File: config.mk
export PLATFORM = asap7
export DESIGN_NAME = cmd_serial_to_parallel
export DESIGN_NICKNAME = d
export VERILOG_FILES = /design/src/rtl/cmd_serial_to_parallel.sv
export SDC_FILE = /design/constraint.sdc
export NUM_CORES = 1
export LEC_CHECK = 0
export BUFFER_PORTS_ARGS = -buffer_cell BUFx2_ASAP7_75t_R
export CAP_MARGIN = 0
export CORE_UTILIZATION = 37
export CORNER = WC
export DETAILED_ROUTE_END_ITERATION = 10
export MAX_ROUTING_LAYER = M5
export PLACE_DENSITY_LB_ADDON = 0.2
export SYNTH_ARGS = -nofsm -noshare
export SYNTH_HDL_FRONTEND = slang
export SYNTH_SLANG_ARGS = --single-unit
File: constraint.sdc
# times in ps, capacitances in fF
create_clock -name sd_clock -period 500 [get_ports sd_clock]
set_input_delay 25 -clock sd_clock [delete_from_list [all_inputs] [get_ports sd_clock]]
set_output_delay 25 -clock sd_clock [all_outputs]
set_load 1 [all_outputs]
File: src/rtl/cmd_serial_to_parallel.sv
// rtl/cmd_serial_to_parallel.sv - CMD-line response receiver: start-bit hunt, shift-in, CRC7 and framing check
module cmd_serial_to_parallel #(
  parameter int LONG_LEN  = 136,
  parameter int SHORT_LEN = 48,
  parameter int CNT_W     = 8
) (
  input  logic                sd_clock,
  input  logic                reset,
  input  logic                reset_wrapper,
  input  logic                enable_stp_wrapper,
  input  logic                long_response,
  input  logic                cmd_in,
  output logic [LONG_LEN-1:0] pad_response,
  output logic                reception_complete,
  output logic                crc_error,
  output logic                frame_error
);

  localparam logic [1:0] ST_IDLE = 2'd0;
  localparam logic [1:0] ST_HUNT = 2'd1;
  localparam logic [1:0] ST_RECV = 2'd2;
  localparam logic [1:0] ST_DONE = 2'd3;

  localparam logic [CNT_W-1:0] SHORT_LAST    = CNT_W'(SHORT_LEN - 1);
  localparam logic [CNT_W-1:0] LONG_LAST     = CNT_W'(LONG_LEN - 1);
  localparam logic [CNT_W-1:0] SHORT_CRC_END = CNT_W'(SHORT_LEN - 9);
  localparam logic [CNT_W-1:0] LONG_CRC_BEG  = CNT_W'(LONG_LEN - 128);
  localparam logic [CNT_W-1:0] LONG_CRC_END  = CNT_W'(LONG_LEN - 9);

  logic [1:0]          state_q, state_d;
  logic [CNT_W-1:0]    cnt_q, cnt_d;
  logic [6:0]          crc_q, crc_d;
  logic [LONG_LEN-2:0] shift_q, shift_d;
  logic                len_sel_q, len_sel_d;
  logic [LONG_LEN-1:0] pad_q, pad_d;
  logic                done_q, done_d;
  logic                crc_err_q, crc_err_d;
  logic                frm_err_q, frm_err_d;

  logic [LONG_LEN-1:0] frame_nxt;
  logic [6:0]          crc_upd;
  logic                fb;
  logic                last_bit;
  logic                crc_en;

  always_comb begin
    frame_nxt = {shift_q, cmd_in};
    fb        = cmd_in ^ crc_q[6];
    crc_upd   = {crc_q[5:3], crc_q[2] ^ fb, crc_q[1:0], fb};
    last_bit  = len_sel_q ? (cnt_q == LONG_LAST) : (cnt_q == SHORT_LAST);
    // Long frames skip start, transmission and reserved bits; both skip CRC and end bits.
    crc_en    = len_sel_q ? ((cnt_q >= LONG_CRC_BEG) && (cnt_q <= LONG_CRC_END))
                          : (cnt_q <= SHORT_CRC_END);

    state_d   = state_q;
    cnt_d     = cnt_q;
    crc_d     = crc_q;
    shift_d   = shift_q;
    len_sel_d = len_sel_q;
    pad_d     = pad_q;
    done_d    = done_q;
    crc_err_d = crc_err_q;
    frm_err_d = frm_err_q;

    case (state_q)
      ST_IDLE: begin
        if (enable_stp_wrapper) state_d = ST_HUNT;
      end
      ST_HUNT: begin
        if (!enable_stp_wrapper) begin
          state_d = ST_IDLE;
        end else if (!cmd_in) begin
          len_sel_d = long_response;
          shift_d   = '0;
          cnt_d     = CNT_W'(1);
          crc_d     = '0;
          pad_d     = '0;
          state_d   = ST_RECV;
        end
      end
      ST_RECV: begin
        if (!enable_stp_wrapper) begin
          state_d = ST_IDLE;
        end else begin
          shift_d = frame_nxt[LONG_LEN-2:0];
          cnt_d   = cnt_q + CNT_W'(1);
          if (crc_en) crc_d = crc_upd;
          if (last_bit) begin
            state_d   = ST_DONE;
            pad_d     = frame_nxt;
            done_d    = 1'b1;
            crc_err_d = (frame_nxt[7:1] != crc_q);
            frm_err_d = (len_sel_q ? frame_nxt[LONG_LEN-2] : frame_nxt[SHORT_LEN-2])
                        | ~frame_nxt[0];
          end
        end
      end
      default: begin
        if (!enable_stp_wrapper) begin
          state_d   = ST_IDLE;
          done_d    = 1'b0;
          crc_err_d = 1'b0;
          frm_err_d = 1'b0;
        end
      end
    endcase
  end

  always_ff @(posedge sd_clock) begin
    if (reset || !reset_wrapper) begin
      state_q   <= ST_IDLE;
      cnt_q     <= '0;
      crc_q     <= '0;
      shift_q   <= '0;
      len_sel_q <= 1'b0;
      pad_q     <= '0;
      done_q    <= 1'b0;
      crc_err_q <= 1'b0;
      frm_err_q <= 1'b0;
    end else begin
      state_q   <= state_d;
      cnt_q     <= cnt_d;
      crc_q     <= crc_d;
      shift_q   <= shift_d;
      len_sel_q <= len_sel_d;
      pad_q     <= pad_d;
      done_q    <= done_d;
      crc_err_q <= crc_err_d;
      frm_err_q <= frm_err_d;
    end
  end

  assign pad_response       = pad_q;
  assign reception_complete = done_q;
  assign crc_error          = crc_err_q;
  assign frame_error        = frm_err_q;

endmodule

File: asap7_excerpts/config.mk
# Some lines of asap7/config.mk
# A value set with ?= is a default, which the design's own settings replace.
export DONT_USE_CELLS          = *x1p*_ASAP7* *xp*_ASAP7*
export DONT_USE_CELLS          += SDF* ICG*
export MIN_ROUTING_LAYER       ?= M2
export MIN_CLK_ROUTING_LAYER   ?= M4
export MAX_ROUTING_LAYER       ?= M7
File: asap7_excerpts/tech.lef
# Some lines of asap7/lef/asap7_tech_1x_201209.lef
LAYER M1
  TYPE ROUTING ;
  DIRECTION VERTICAL ;
  PITCH 0.036 ;
  WIDTH 0.018 ;
END M1
LAYER M2
  TYPE ROUTING ;
  DIRECTION HORIZONTAL ;
  WIDTH 0.018 ;
  PITCH 0.045 0.036 ;
END M2
LAYER M3
  TYPE ROUTING ;
  DIRECTION VERTICAL ;
  PITCH 0.036 ;
  WIDTH 0.018 ;
END M3
LAYER M4
  TYPE ROUTING ;
  DIRECTION HORIZONTAL ;
  PITCH 0.048 ;
  WIDTH 0.024 ;
END M4
LAYER M5
  TYPE ROUTING ;
  DIRECTION VERTICAL ;
  PITCH 0.048 ;
  WIDTH 0.024 ;
END M5
LAYER M6
  TYPE ROUTING ;
  DIRECTION HORIZONTAL ;
  PITCH 0.064 ;
  WIDTH 0.032 ;
END M6
LAYER M7
  TYPE ROUTING ;
  DIRECTION VERTICAL ;
  PITCH 0.064 ;
  WIDTH 0.032 ;
  TYPE ROUTING ;
  DIRECTION VERTICAL ;
END M7
# Some lines of asap7/lef/asap7sc7p5t_28_R_1x_220121a.lef
SITE asap7sc7p5t
  CLASS CORE ;
  SIZE 0.054 BY 0.270 ;
END asap7sc7p5t
File: asap7_excerpts/setRC.tcl
# Some lines of asap7/setRC.tcl
# Resistance in kohm and capacitance in fF, per um of wire. Final timing uses extracted values instead.
set_layer_rc -layer M2 -resistance 4.62311E-02 -capacitance 1.84542E-01
set_layer_rc -layer M3 -resistance 3.63251E-02 -capacitance 1.53955E-01
set_layer_rc -layer M4 -resistance 2.03083E-02 -capacitance 1.89434E-01
set_layer_rc -layer M5 -resistance 1.93005E-02 -capacitance 1.71593E-01
set_layer_rc -layer M6 -resistance 1.18619E-02 -capacitance 1.76146E-01
set_layer_rc -layer M7 -resistance 1.25311E-02 -capacitance 1.47030E-01
set_wire_rc -signal -resistance 3.23151E-02 -capacitance 1.73323E-01
set_wire_rc -clock -resistance 5.13971E-02 -capacitance 1.44549E-01
File: asap7_excerpts/cells.lib
/* An excerpt, not the whole library; the values are those that the flow read. Cells: for some kinds
   of gate, the type with the most instances after synthesis of run 1. Some cells of the worst setup
   path after synthesis of run 1 are included. Delay tables are given for some arcs of that path.
   Where several tables fit an arc's edges, the slowest sets its delay; tables that set no delay on
   this path are left out. All files have the units and conditions of the first. Other cells,
   attributes and tables are omitted. */
/* asap7/lib/NLDM/asap7sc7p5t_AO_RVT_SS_nldm_211120.lib.gz */
library (asap7sc7p5t_AO_RVT_SS_nldm_211120) {
  delay_model : table_lookup;
  capacitive_load_unit (1,ff);
  leakage_power_unit : "1pW";
  time_unit : "1ps";
  voltage_unit : "1V";
  input_threshold_pct_fall : 50;
  input_threshold_pct_rise : 50;
  nom_temperature : 100;
  nom_voltage : 0.63;
  output_threshold_pct_fall : 50;
  output_threshold_pct_rise : 50;
  slew_lower_threshold_pct_fall : 10;
  slew_lower_threshold_pct_rise : 10;
  slew_upper_threshold_pct_fall : 90;
  slew_upper_threshold_pct_rise : 90;
  operating_conditions (PVT_0P63V_100C) {
    process : 1;
    temperature : 100;
    voltage : 0.63;
  }
  lu_table_template (delay_template_7x7_x1) {
    variable_1 : input_net_transition;
    variable_2 : total_output_net_capacitance;
  }
  cell (AOI22x1_ASAP7_75t_R) {
    area : 0.1458;
    pin (Y) {
      direction : output;
      function : "(!A1 * !B1) + (!A1 * !B2) + (!A2 * !B1) + (!A2 * !B2)";
      max_capacitance : 46.08;
      timing () {
        related_pin : "A2";
        timing_sense : negative_unate;
        timing_type : combinational;
        when : "(A1 * !B1 * B2)";
        cell_rise (delay_template_7x7_x1) {
          index_1 ("5, 10, 20, 40, 80, 160, 320");
          index_2 ("0.72, 1.44, 2.88, 5.76, 11.52, 23.04, 46.08");
          values ( \
            "16.8887, 21.6333, 30.92, 49.2574, 85.7349, 158.611, 304.214", \
            "18.1625, 22.9459, 32.3497, 50.6356, 87.1759, 160.069, 305.688", \
            "21.0395, 25.8535, 35.1798, 53.6467, 90.2224, 163.051, 308.628", \
            "26.5364, 31.9826, 41.4506, 60.0123, 96.2331, 169.244, 314.788", \
            "33.6112, 40.911, 52.9793, 72.7937, 108.91, 181.986, 327.162", \
            "42.9582, 52.4274, 68.1761, 94.5699, 135.673, 207.997, 353.034", \
            "55.0834, 67.6325, 88.4689, 123.096, 177.265, 260.365, 404.478" \
          );
        }
      }
    }
    pin (A1) {
      direction : input;
      capacitance : 0.987656;
      rise_capacitance : 0.987656;
      fall_capacitance : 0.974567;
    }
    pin (A2) {
      direction : input;
      capacitance : 1.12209;
      rise_capacitance : 1.12209;
      fall_capacitance : 1.12164;
    }
    pin (B1) {
      direction : input;
      capacitance : 0.901128;
      rise_capacitance : 0.901128;
      fall_capacitance : 0.89825;
    }
    pin (B2) {
      direction : input;
      capacitance : 1.03835;
      rise_capacitance : 1.02874;
      fall_capacitance : 1.03835;
    }
  }
}
/* asap7/lib/NLDM/asap7sc7p5t_INVBUF_RVT_SS_nldm_220122.lib.gz */
library (asap7sc7p5t_INVBUF_RVT_SS_nldm_211120) {
  lu_table_template (delay_template_7x7_x1) {
    variable_1 : input_net_transition;
    variable_2 : total_output_net_capacitance;
  }
  cell (INVx1_ASAP7_75t_R) {
    area : 0.04374;
    leakage_power () {
      value : 707.158;
    }
    pin (Y) {
      direction : output;
      function : "!A";
      max_capacitance : 46.08;
    }
    pin (A) {
      direction : input;
      capacitance : 0.578766;
      rise_capacitance : 0.578766;
      fall_capacitance : 0.578112;
    }
  }
  cell (INVx2_ASAP7_75t_R) {
    area : 0.05832;
    pin (Y) {
      direction : output;
      function : "!A";
      max_capacitance : 92.16;
      timing () {
        related_pin : "A";
        timing_sense : negative_unate;
        timing_type : combinational;
        cell_fall (delay_template_7x7_x1) {
          index_1 ("5, 10, 20, 40, 80, 160, 320");
          index_2 ("1.44, 2.88, 5.76, 11.52, 23.04, 46.08, 92.16");
          values ( \
            "7.64839, 11.1772, 18.1694, 32.1173, 59.9632, 115.725, 227.122", \
            "9.46342, 13.0007, 20.0403, 33.9318, 61.8148, 117.44, 228.859", \
            "12.669, 16.7959, 23.8112, 37.7325, 65.6073, 121.241, 232.515", \
            "17.0873, 22.8326, 31.5101, 45.5291, 73.4547, 129.268, 240.304", \
            "23.0666, 31.2309, 43.3065, 60.842, 88.9141, 143.928, 254.577", \
            "31.041, 42.288, 59.2652, 84.1483, 119.386, 175.811, 286.956", \
            "41.5641, 57.5085, 81.2322, 115.708, 165.692, 236.708, 349.171" \
          );
        }
      }
    }
    pin (A) {
      direction : input;
      capacitance : 1.10936;
      rise_capacitance : 1.10936;
      fall_capacitance : 1.10765;
    }
  }
}
/* asap7/lib/NLDM/asap7sc7p5t_SEQ_RVT_SS_nldm_220123.lib */
library (asap7sc7p5t_SEQ_RVT_SS_nldm_220123) {
  cell (DFFHQNx1_ASAP7_75t_R) {
    area : 0.2916;
    leakage_power () {
      value : 3148.24;
    }
    pin (QN) {
      direction : output;
      function : "IQN";
      max_capacitance : 46.08;
    }
    pin (CLK) {
      direction : input;
      capacitance : 0.446638;
      rise_capacitance : 0.446567;
      fall_capacitance : 0.446638;
    }
    pin (D) {
      direction : input;
      capacitance : 0.524726;
      rise_capacitance : 0.524726;
      fall_capacitance : 0.518657;
    }
    ff (IQN,IQNN) {
      clocked_on : "CLK";
      next_state : "!D";
    }
  }
}
/* asap7/lib/NLDM/asap7sc7p5t_SIMPLE_RVT_SS_nldm_211120.lib.gz */
library (asap7sc7p5t_SIMPLE_RVT_SS_nldm_211120) {
  lu_table_template (delay_template_7x7_x1) {
    variable_1 : input_net_transition;
    variable_2 : total_output_net_capacitance;
  }
  cell (NAND2x2_ASAP7_75t_R) {
    area : 0.1458;
    pin (Y) {
      direction : output;
      function : "(!A) + (!B)";
      max_capacitance : 92.16;
      timing () {
        related_pin : "A";
        timing_sense : negative_unate;
        timing_type : combinational;
        cell_fall (delay_template_7x7_x1) {
          index_1 ("5, 10, 20, 40, 80, 160, 320");
          index_2 ("1.44, 2.88, 5.76, 11.52, 23.04, 46.08, 92.16");
          values ( \
            "10.3415, 13.5526, 19.9068, 32.5684, 57.8517, 108.4, 209.45", \
            "11.9197, 15.1628, 21.5337, 34.2076, 59.4961, 110.036, 211.097", \
            "14.4931, 17.9546, 24.353, 37.0428, 62.3355, 112.922, 213.964", \
            "18.0877, 22.2711, 29.5477, 42.3954, 67.8108, 118.334, 219.322", \
            "22.9801, 28.4405, 37.457, 52.4143, 78.4408, 128.846, 230.238", \
            "28.4768, 36.2858, 48.2691, 67.5637, 97.9815, 150.687, 251.594", \
            "33.2281, 44.5056, 62.0532, 88.3491, 127.489, 189.417, 294.918" \
          );
        }
      }
    }
    pin (A) {
      direction : input;
      capacitance : 1.79122;
      rise_capacitance : 1.79122;
      fall_capacitance : 1.73033;
    }
    pin (B) {
      direction : input;
      capacitance : 1.91095;
      rise_capacitance : 1.91095;
      fall_capacitance : 1.90864;
    }
  }
  cell (NOR2x1_ASAP7_75t_R) {
    area : 0.08748;
    leakage_power () {
      value : 1352.53;
    }
    pin (Y) {
      direction : output;
      function : "(!A * !B)";
      max_capacitance : 46.08;
    }
    pin (A) {
      direction : input;
      capacitance : 0.940205;
      rise_capacitance : 0.913092;
      fall_capacitance : 0.940205;
    }
    pin (B) {
      direction : input;
      capacitance : 0.955654;
      rise_capacitance : 0.955654;
      fall_capacitance : 0.953931;
    }
  }
}
[Use of the excerpt's cells after synthesis of run 1]
Instances and area
  DFFHQNx1: count 292, total area 85.147 um^2
  INVx1: count 151, total area 6.605 um^2
  NOR2x1: count 120, total area 10.498 um^2
  AOI22x1: count 28, total area 4.082 um^2
  NAND2x2: count 1, total area 0.146 um^2
  INVx2: count 1, total area 0.058 um^2
  other types (27): count 479, total area 57.401 um^2
  total: count 1072, total area 163.938 um^2

[Slew, load and delay along the worst setup path after synthesis of run 1]
OpenSTA, ideal clock, no wires.
Launch
  path type: register to register
  launch clock arrival: 0.0 ps
Arcs
  DFFHQNx1: timing arc CLK->QN, transitions rise->rise, slew at the input 0.0 ps, output load 3.99 fF, cell delay 95.4 ps
  INVx2: timing arc A->Y, transitions rise->fall, slew at the input 73.6 ps, output load 3.36 fF, cell delay 31.8 ps
  OR4x1: timing arc A->Y, transitions fall->fall, slew at the input 33.8 ps, output load 0.59 fF, cell delay 54.6 ps
  BUFx3: timing arc A->Y, transitions fall->fall, slew at the input 21.0 ps, output load 6.31 fF, cell delay 40.4 ps
  NAND2x1: timing arc A->Y, transitions fall->rise, slew at the input 28.2 ps, output load 1.10 fF, cell delay 25.8 ps
  BUFx3: timing arc A->Y, transitions rise->rise, slew at the input 29.4 ps, output load 6.96 fF, cell delay 43.4 ps
  NAND2x2: timing arc A->Y, transitions rise->fall, slew at the input 39.1 ps, output load 10.09 fF, cell delay 39.0 ps
  BUFx6f: timing arc A->Y, transitions fall->fall, slew at the input 58.6 ps, output load 11.22 fF, cell delay 49.4 ps
  AOI22x1: timing arc A2->Y, transitions fall->rise, slew at the input 27.3 ps, output load 0.52 fF, cell delay 21.7 ps
At the end point
  arrival time: 401.4 ps
  data required time: 470.1 ps
  setup slack: 68.7 ps

==> results.py, run 1 <==
metrics = {
    "synth": {
        "syn_inst": 1072,
        "synth_area_per_cell_sq_um": 0.1529,
        "yosysSeqAreaShare": 0.5194,
        "ys_seq_elements": 292,
        "syn-num-nets": 1078,
        "yosysUniqueCellTypes": 33,
        "netlist_area_sq_um": 163.9,
        "yosysMostFrequentCell": "DFFHQNx1",
        "yosysTopAreaCell": "DFFHQNx1",
        "postSynth.asyncResetShare": 0,
        "ys_warn_count": 1,
        "netlist.area_leader.share": 0.5194,
        "yosys-top-cells-area": "DFFHQNx1 52%, OAI22x1 9.6%, OA22x2 9.5%, NOR2x1 6.4%, INVx1 4.0%",
        "yosys_most_used_dff": "DFFHQNx1",
        "synthTopCellsByCount": "292 x DFFHQNx1, 151 x INVx1, 120 x NOR2x1, 108 x OAI22x1, 107 x OA22x2",
    },
    "layout": {
        "num_antenna_cells": 0,
        "fillers": 2081,
        "drive_gt1_frac": 0.3320,
        "seq_area_sq_um": 85.15,
        "area_delta_synth_final_pct": 13.46,
        "final_util": 0.4259,
        "nets": 1233,
        "multi_input_area_sq_um": 64.46,
    },
    "worst_setup_path": {
        "cp_max_fo": 34,
        "crit_type": "reg2reg",
        "cp-start-kind": "flip-flop",
        "slowest_stage": "DFFHQNx1",
        "crit_required_ps": 624,
        "cp_slowest_stage_delay_ps": 106,
        "crit_path_cell_trace": "INVx1 -> OR3x1 -> NAND2x1 -> BUFx6f -> BUFx3 -> OA22x2 -> NOR2x1",
        "end_kind": "flip-flop",
        "crit_arrival_ps": 598,
    },
    "floorplanning": {
        "rows": 77,
        "fp.dieArea_sq_um": 531.3,
        "die_h_microns": 23.05,
        "coreArea_sq_um": 436.7,
        "io_pins": 145,
        "start_util": 0.3754,
        "die_width_microns": 23.05,
    },
    "pwr": {
        "internal_power_mw": 0.8143,
        "p_comb_frac": 0.030,
        "ir_worst_vdd_mv": 2.281,
        "power_density_mw_per_mm2": 5539,
        "power.total_mw": 1.030,
        "leakage_nw": 2360,
        "sequentialPowerShare": 0.533,
        "p_sw_frac": 0.2073,
        "p_switching_mw": 0.2136,
        "p_clk_frac": 0.437,
    },
    "timing": {
        "fmax_mhz": 2110,
        "finalMaxSlewViolations": 0,
        "fin_setup_tns_ps": 0,
        "clock_skew_ps": 10.08,
        "period_minus_slack_ps": 473.9,
        "hold_viol": 0,
        "worst_pin_slew_ps": 172.1,
        "relSlewSlack": 0.4622,
        "setup_violations": 0,
        "period_share": 0.9477,
        "rsz0062_at_grt": "no",
    },
    "detailed_routing": {
        "wirelength_m2_microns": 1357,
        "num_vias": 9684,
        "drc": 0,
        "route.m3.wl_microns": 1407,
        "drt-wirelength-per-cell_microns": 2.182,
        "wl_m4_microns": 177,
        "routed_wl_microns": 3064,
        "firstDrtPassIters": 4,
        "drt_iter0_drc": 212,
        "drtAntennaViolNets": 0,
        "via_per_inst": 6.897,
    },
    "global_route": {
        "grt_pass1_vias": 9477,
        "busiest_layer": "M2",
        "grt_max_degree": 58,
        "grt_overflow": 0,
        "grt_pass1_wl_microns": 4887,
        "m3_usage": 0.1316,
        "m4_usage": 0.02027,
        "gr-usage-m2": 0.1680,
        "grt_usage": 0.09107,
    },
    "clock_tree": {
        "holdBufCountCts": 12,
        "clock-sinks": 292,
        "cts_tree": "built",
        "postCtsSetupRepairBufs": 0,
        "cts_made_buffers": 38,
        "clockBufferDepth": 3,
        "worstSkewPairLatency_ps": 142,
        "path_clk_slew_ps": 24,
        "cts_resized": 0,
        "htree_levels": 2,
        "clockRootBuffer": "BUFx4",
    },
    "worst_hold_path": {
        "holdCritPathClass": "in2reg",
    },
    "status": {
        "status": "complete, no violations",
    },
    "placed_design": {
        "numPortBuffers": 144,
        "gp_congestion": 0.5803,
        "post-dp-hpwl_microns": 1999,
    },
    "flow_run": {
        "cap_viol_max_count": 0,
    },
}
## registers in the layout, summed over array words and instances, names as in the netlist
name                flops
cnt_q                   8
crc_error               1
crc_q                   7
frame_error             1
len_sel_q               1
pad_response          136
reception_complete      1
shift_q               135
state_q                 2
## cell families after synthesis
group | share of synthesized area
AO/OA/AOI/OAI | 0.2722
XOR/XNOR | 0.01174
AND/OR/NAND/NOR | 0.1091
buffers and inverters | 0.08751
flip-flops | 0.5194
## power groups by stage
stage / Sequential, mW / Clock, mW / Combinational, mW
2_1_floorplan: 0.567 / 0 / 0.0277
3_3_place_gp: 0.567 / 0 / 0.0306
3_5_place_dp: 0.567 / 0 / 0.0306
4_1_cts: 0.549 / 0.460 / 0.0317
5_1_grt: 0.548 / 0.481 / 0.0330
6_report: 0.549 / 0.450 / 0.0312
## per-layer routing
| metal | up-vias | share of wire |
|---|---|---|
| M7 | - | 0 |
| M6 | 0 | 0 |
| M5 | 0 | 0.039 |
| M4 | 124 | 0.058 |
| M3 | 347 | 0.46 |
| M2 | 5257 | 0.44 |
| M1 | 3956 | - |
## worst max-delay path, delay by kind of cell, from the launching register on
kind / cells / cell delay [ps]
buffers and inverters: 3 / 166
AND/OR/NAND/NOR: 3 / 116
AO/OA/AOI/OAI: 1 / 55
flip-flops: 1 / 106
## path summary, 6_finish.rpt
check / start / to / slack, ps / depth (start not counted)
min: reset / pad_response[30] / 11 / 5
max reg2reg: state_q[0] / shift_q[96] / 26 / 7
min reg2reg: shift_q[89] / pad_response[90] / 74 / 1
max: state_q[0] / shift_q[96] / 26 / 7
## metrics by stage
step	area, sq um	hold slack [ps]	worst slack [ps]	instances
after global routing	186.0	1.711	0.5992	1404
after floorplan	163.9	28.29	68.73	1072
after CTS	185.9	2.858	26.24	1403
after global placement	176.0	71.03	42.31	1328
final	186.0	11.30	26.15	1404
after detailed placement	176.0	71.23	38.88	1328
## layout make-up
cell class,instances,area share
inverters,152,0.03582
clock buffers,62,0.04852
clock inverters,1,0.0003919
repair buffers,203,0.08678
flip-flops and latches,292,0.4578
multi-input cells,540,0.3466
well taps,154,0.02414
## cells in the final DEF, fill, tap and decap left out, types with 5 or more instances in the layout
| cell | count |
|---|---|
| INVx1 | 151 |
| XOR2x2 | 9 |
| NOR2x1 | 120 |
| BUFx3 | 9 |
| OR3x1 | 33 |
| AOI22x1 | 28 |
| BUFx2 | 187 |
| BUFx5 | 6 |
| AOI21x1 | 30 |
| BUFx6f | 13 |
| OAI22x1 | 108 |
| OA22x2 | 107 |
| NAND2x1 | 8 |
| AND2x2 | 10 |
| OR4x1 | 5 |
| AO21x1 | 34 |
| BUFx4 | 5 |
| OA21x2 | 9 |
| BUFx8 | 34 |
| BUFx4f | 9 |
| AND3x1 | 14 |
| DFFHQNx1 | 292 |
Note: power is estimated with default switching activity, not from simulation.
==> run 2, diff against run 1 <==
Settings changed: CTS_BUF_LIST from default to BUFx8_ASAP7_75t_R, SLEW_MARGIN from default to 0.
Clock period 500 ps to 610 ps, I/O delays scaled along.
==> results.py, run 2 (synthesis gave the netlist of run 1 again) <==
metrics = {
    "timing": {
        "rsz0062_at_grt": "no",
        "fmax_mhz": 1924,
        "relSlewSlack": 0.2112,
        "hold_viol": 0,
        "period_share": 0.8522,
        "clock_skew_ps": 8.579,
        "setup_violations": 0,
        "finalMaxSlewViolations": 0,
        "fin_setup_tns_ps": 0,
        "worst_pin_slew_ps": 252.4,
        "period_minus_slack_ps": 519.9,
        "fin_hold_ws_ps": 9.620,
    },
    "global_route": {
        "grt_pass1_wl_microns": 4773,
        "grt_overflow": 0,
        "gr-usage-m2": 0.1675,
        "m4_usage": 0.02304,
        "grt_usage": 0.08882,
        "grt_pass1_vias": 9221,
        "busiest_layer": "M2",
        "grt_max_degree": 74,
        "m3_usage": 0.1258,
    },
    "layout": {
        "drive_gt1_frac": 0.3092,
        "area_delta_synth_final_pct": 12.09,
        "nets": 1211,
        "num_antenna_cells": 0,
        "finalInstanceArea_sq_um": 183.8,
        "largest_reg_flops": 136,
        "mostFrequentLayoutCell": "DFFHQNx1",
        "final_cell_mix": "292 x DFFHQNx1, 165 x INVx1, 160 x BUFx2, 120 x NOR2x1, 108 x OAI22x1",
    },
    "detailed_routing": {
        "wl_m4_microns": 180,
        "via_per_inst": 6.835,
        "drt_iter0_drc": 245,
        "routed_wl_microns": 2998,
        "drc": 0,
        "drt-wirelength-per-cell_microns": 2.168,
        "num_vias": 9453,
        "drtAntennaViolNets": 0,
        "wirelength_m2_microns": 1351,
        "firstDrtPassIters": 4,
        "route.m3.wl_microns": 1359,
    },
    "worst_setup_path": {
        "cp_max_fo": 41,
        "crit_path_cell_trace": "INVx1 -> OR3x1 -> BUFx3 -> BUFx2 -> OA22x2 -> NOR2x1",
        "cp-start-kind": "flip-flop",
        "crit_required_ps": 699,
        "crit_type": "reg2reg",
        "critical-path-top-delay-family": "buffers and inverters",
        "slowest_stage": "DFFHQNx1",
        "setup.worst_path.start": "state_q[0]",
        "r2r_start": "state_q[0]",
        "cp_slowest_stage_delay_ps": 121,
        "end_kind": "flip-flop",
        "crit_arrival_ps": 609,
        "path_buf_inv": 3,
    },
    "worst_hold_path": {
        "holdCritPathClass": "in2reg",
        "hold_path.startpoint": "enable_stp_wrapper",
    },
    "pwr": {
        "leakage_nw": 2305,
        "power.total_mw": 0.8386,
        "power_density_mw_per_mm2": 4564,
        "ir_worst_vdd_mv": 1.787,
    },
    "placed_design": {
        "gp_congestion": 0.5733,
        "numPortBuffers": 144,
        "post-dp-hpwl_microns": 1907,
        "dpl_cell_area_sq_um": 174.1,
    },
    "floorplanning": {
        "start_util": 0.3754,
        "fp.dieArea_sq_um": 531.3,
        "io_pins": 145,
        "rows": 77,
        "die_h_microns": 23.05,
        "coreArea_sq_um": 436.7,
        "die_width_microns": 23.05,
    },
    "clock_tree": {
        "htree_levels": 2,
        "clock-sinks": 292,
        "postCtsSetupRepairBufs": 0,
        "cts_made_buffers": 38,
        "cts_tree": "built",
        "clockRootBuffer": "BUFx8",
        "clockBufferDepth": 3,
        "holdBufCountCts": 9,
        "worstSkewPairLatency_ps": 118,
        "cts_resized": 0,
        "path_clk_slew_ps": 21,
    },
    "status": {
        "status": "complete, no violations",
    },
    "flow_run": {
        "cap_viol_max_count": 0,
    },
}
-- run 2: cell types whose count changed in the layout (fill, tap and decap cells not counted), moves of 2 or more --
cell,change
BUFx2,-27
BUFx5,-2
BUFx6f,-7
BUFx4,-5
INVx1,+14
BUFx3,+2
BUFx4f,-9
BUFx8,+13
INVx2,+2
-- run 2: tightest hold or removal path: cells and delay by family --
family	cells	cell delay, ps
compound gates	1	37
buf+inv	2	52
-- run 2: where the power goes --
group	total, mW	switching (mW)	leakage, nW	internal [mW]
combinational	0.0247	0.0173	1410	0.00592
clock	0.364	0.156	163	0.208
sequential	0.450	0.000839	731	0.448
-- run 2: layer usage --
metal | part of all wire | vias up
M6 | 0 | 0
M7 | 0 | -
M1 | - | 3914
M2 | 0.45 | 5084
M5 | 0.036 | 0
M3 | 0.45 | 333
M4 | 0.060 | 122
-- run 2: area by class of cell --
| class | instances | area, sq um |
|---|---|---|
| fillers | 2069 | 252.9 |
| flip-flops and latches | 292 | 85.15 |
| multi-input cells | 540 | 64.46 |
| repair buffers | 181 | 13.97 |
| clock buffers | 47 | 8.223 |
| inverters | 152 | 6.663 |
| well taps | 154 | 4.491 |
| clock inverters | 17 | 0.8165 |
-- run 2: worst paths after layout --
kind | end | slack (ps) | depth (start not counted)
setup / recovery | shift_q[77] | 90 | 6
hold / removal | state_q[1] | 10 | 3
setup reg to reg | shift_q[77] | 90 | 6
hold reg to reg | pad_response[24] | 78 | 1
-- run 2: stage by stage --
stage          instances  setup slack [ps]  utilization
5_1_grt             1383             71.67       0.4208
6_report            1383             90.14       0.4208
4_1_cts             1383             94.27       0.4208
3_5_place_dp        1310             94.84       0.3986
2_1_floorplan       1072             178.7            -
3_3_place_gp        1310             100.8       0.3986
==> run 3, diff against run 2 <==
Settings changed: CORE_ASPECT_RATIO from default to 0.75, PLACE_DENSITY_LB_ADDON 0.2 to default.
==> results.py, run 3 (synthesis gave the netlist of run 1 again) <==
metrics = {
    "status": {
        "status": "complete, no violations",
    },
    "worst_setup_path": {
        "end_kind": "flip-flop",
        "crit_arrival_ps": 629,
        "reg2reg_depth": 6,
        "cp-start-kind": "flip-flop",
        "reg2reg_setup_slack_ps": 82,
        "crit_path_cell_trace": "INVx1 -> OR3x1 -> NAND2x1 -> BUFx5 -> OA22x2 -> NOR2x1",
        "slowest_stage": "DFFHQNx1",
        "r2r_start": "state_q[0]",
        "cp_max_fo": 88,
        "crit_type": "reg2reg",
        "reg2reg_to": "shift_q[100]",
        "crit_required_ps": 711,
        "cp_slowest_stage_delay_ps": 121,
    },
    "timing": {
        "clock_skew_ps": 8.780,
        "rsz0062_at_grt": "no",
        "worst_pin_slew_ps": 226.1,
        "setup_violations": 0,
        "fin_hold_ws_ps": 6.376,
        "fmax_mhz": 1895,
        "period_minus_slack_ps": 527.6,
        "fin_setup_tns_ps": 0,
        "hold_viol": 0,
        "relSlewSlack": 0.2935,
        "finalMaxSlewViolations": 0,
        "period_share": 0.8649,
    },
    "placed_design": {
        "post-dp-hpwl_microns": 1895,
        "dpl_cell_area_sq_um": 173.0,
        "gp_congestion": 0.5706,
        "numPortBuffers": 144,
    },
    "detailed_routing": {
        "wirelength_m2_microns": 1309,
        "route.m3.wl_microns": 1308,
        "num_vias": 9467,
        "routed_wl_microns": 2897,
        "drtAntennaViolNets": 0,
        "firstDrtPassIters": 3,
        "wl_m4_microns": 159,
        "drt_iter0_drc": 223,
        "drc": 0,
        "top_layer_used": "M5",
        "via_per_inst": 7.002,
        "drt-wirelength-per-cell_microns": 2.143,
    },
    "layout": {
        "fillers": 2035,
        "mostFrequentLayoutCell": "DFFHQNx1",
        "nets": 1202,
        "seq_area_sq_um": 85.16,
        "final_cell_mix": "291 x DFFHQNx1, 164 x INVx1, 157 x BUFx2, 120 x NOR2x1, 108 x OAI22x1",
        "largest_reg_flops": 136,
        "drive_gt1_frac": 0.3046,
        "finalInstanceArea_sq_um": 181.9,
        "area_delta_synth_final_pct": 10.93,
        "num_antenna_cells": 0,
        "multi_input_area_sq_um": 64.46,
    },
    "worst_hold_path": {
        "hold_path.startpoint": "enable_stp_wrapper",
        "holdCritPathClass": "in2reg",
        "hold_depth": 4,
        "whs_endpoint": "shift_q[0]",
    },
    "floorplanning": {
        "die_width_microns": 26.31,
        "start_util": 0.3738,
        "die_h_microns": 20.23,
        "coreArea_sq_um": 438.6,
        "io_pins": 145,
        "rows": 67,
        "fp.dieArea_sq_um": 532.1,
    },
    "clock_tree": {
        "clock-sinks": 292,
        "postCtsSetupRepairBufs": 0,
        "htree_levels": 2,
        "clockRootBuffer": "BUFx8",
        "worstSkewPairLatency_ps": 115,
        "cts_tree": "built",
        "clockBufferDepth": 3,
        "cts_made_buffers": 37,
        "path_clk_slew_ps": 22,
    },
    "pwr": {
        "power_density_mw_per_mm2": 4501,
        "ir_worst_vdd_mv": 1.142,
        "leakage_nw": 2272,
    },
    "global_route": {
        "grt_pass1_wl_microns": 4593,
        "grt_overflow": 0,
        "grt_pass1_vias": 9075,
        "grt_usage": 0.08438,
        "grt_max_degree": 89,
    },
    "flow_run": {
        "cap_viol_max_count": 0,
    },
}
## run 3: worst max-delay path by stage
stage	startpoint	endpoint	slack, ps	depth (start not counted)
after floorplan	state_q[1]	pad_response[10]	179	8
after global placement	state_q[0]	cnt_q[4]	87	6
after detailed placement	state_q[0]	cnt_q[4]	87	6
after CTS	state_q[0]	cnt_q[4]	91	6
after global routing	state_q[0]	shift_q[100]	65	6
final	state_q[0]	shift_q[100]	82	6
## run 3: routing by layer
| layer | vias up | global-route usage |
|---|---|---|
| M1 | 3893 | - |
| M2 | 5089 | 0.1575 |
| M3 | 333 | 0.1216 |
| M4 | 152 | 0.01859 |
| M5 | 0 | 0.01981 |
| M6 | 0 | - |
| M7 | - | - |
## run 3: timing repair
item                                    4_1_cts  5_1_grt
endpoints found under the hold margin         5        0
hold buffers                                  6        0
resized for setup                             0        0
endpoints found under the setup margin        0        0
## run 3: power breakdown
| group | switching, mW | total (mW) | internal, mW |
|---|---|---|---|
| Clock | 0.153 | 0.344 | 0.191 |
| Sequential | 0.000833 | 0.450 | 0.448 |
| Combinational | 0.0173 | 0.0243 | 0.00562 |
## run 3: layout make-up
type	instances	area share
clock buffers	43	0.04137
clock inverters	18	0.005051
inverters	152	0.03664
multi-input cells	540	0.3544
flip-flops and latches	292	0.4683
well taps	134	0.02149
repair buffers	173	0.07272
## run 3: critical path, delay by kind of cell (launching register included)
family / cells / cell delay, ps
buffers and inverters: 2 / 135
and+or+nand+nor: 3 / 153
DFF: 1 / 121
AOI/OAI and AO/OA: 1 / 67
## run 3: through the flow
step | instances | power [mW] | setup slack, ps | util
floorplan | 1072 | 0.4877 | 178.7 | -
detailed placement | 1285 | 0.4891 | 87.39 | 0.3944
finish | 1352 | 0.8186 | 82.41 | 0.4146
global route | 1352 | 0.8423 | 64.97 | 0.4146
global placement | 1285 | 0.4891 | 86.72 | 0.3944
CTS | 1352 | 0.8263 | 91.32 | 0.4146
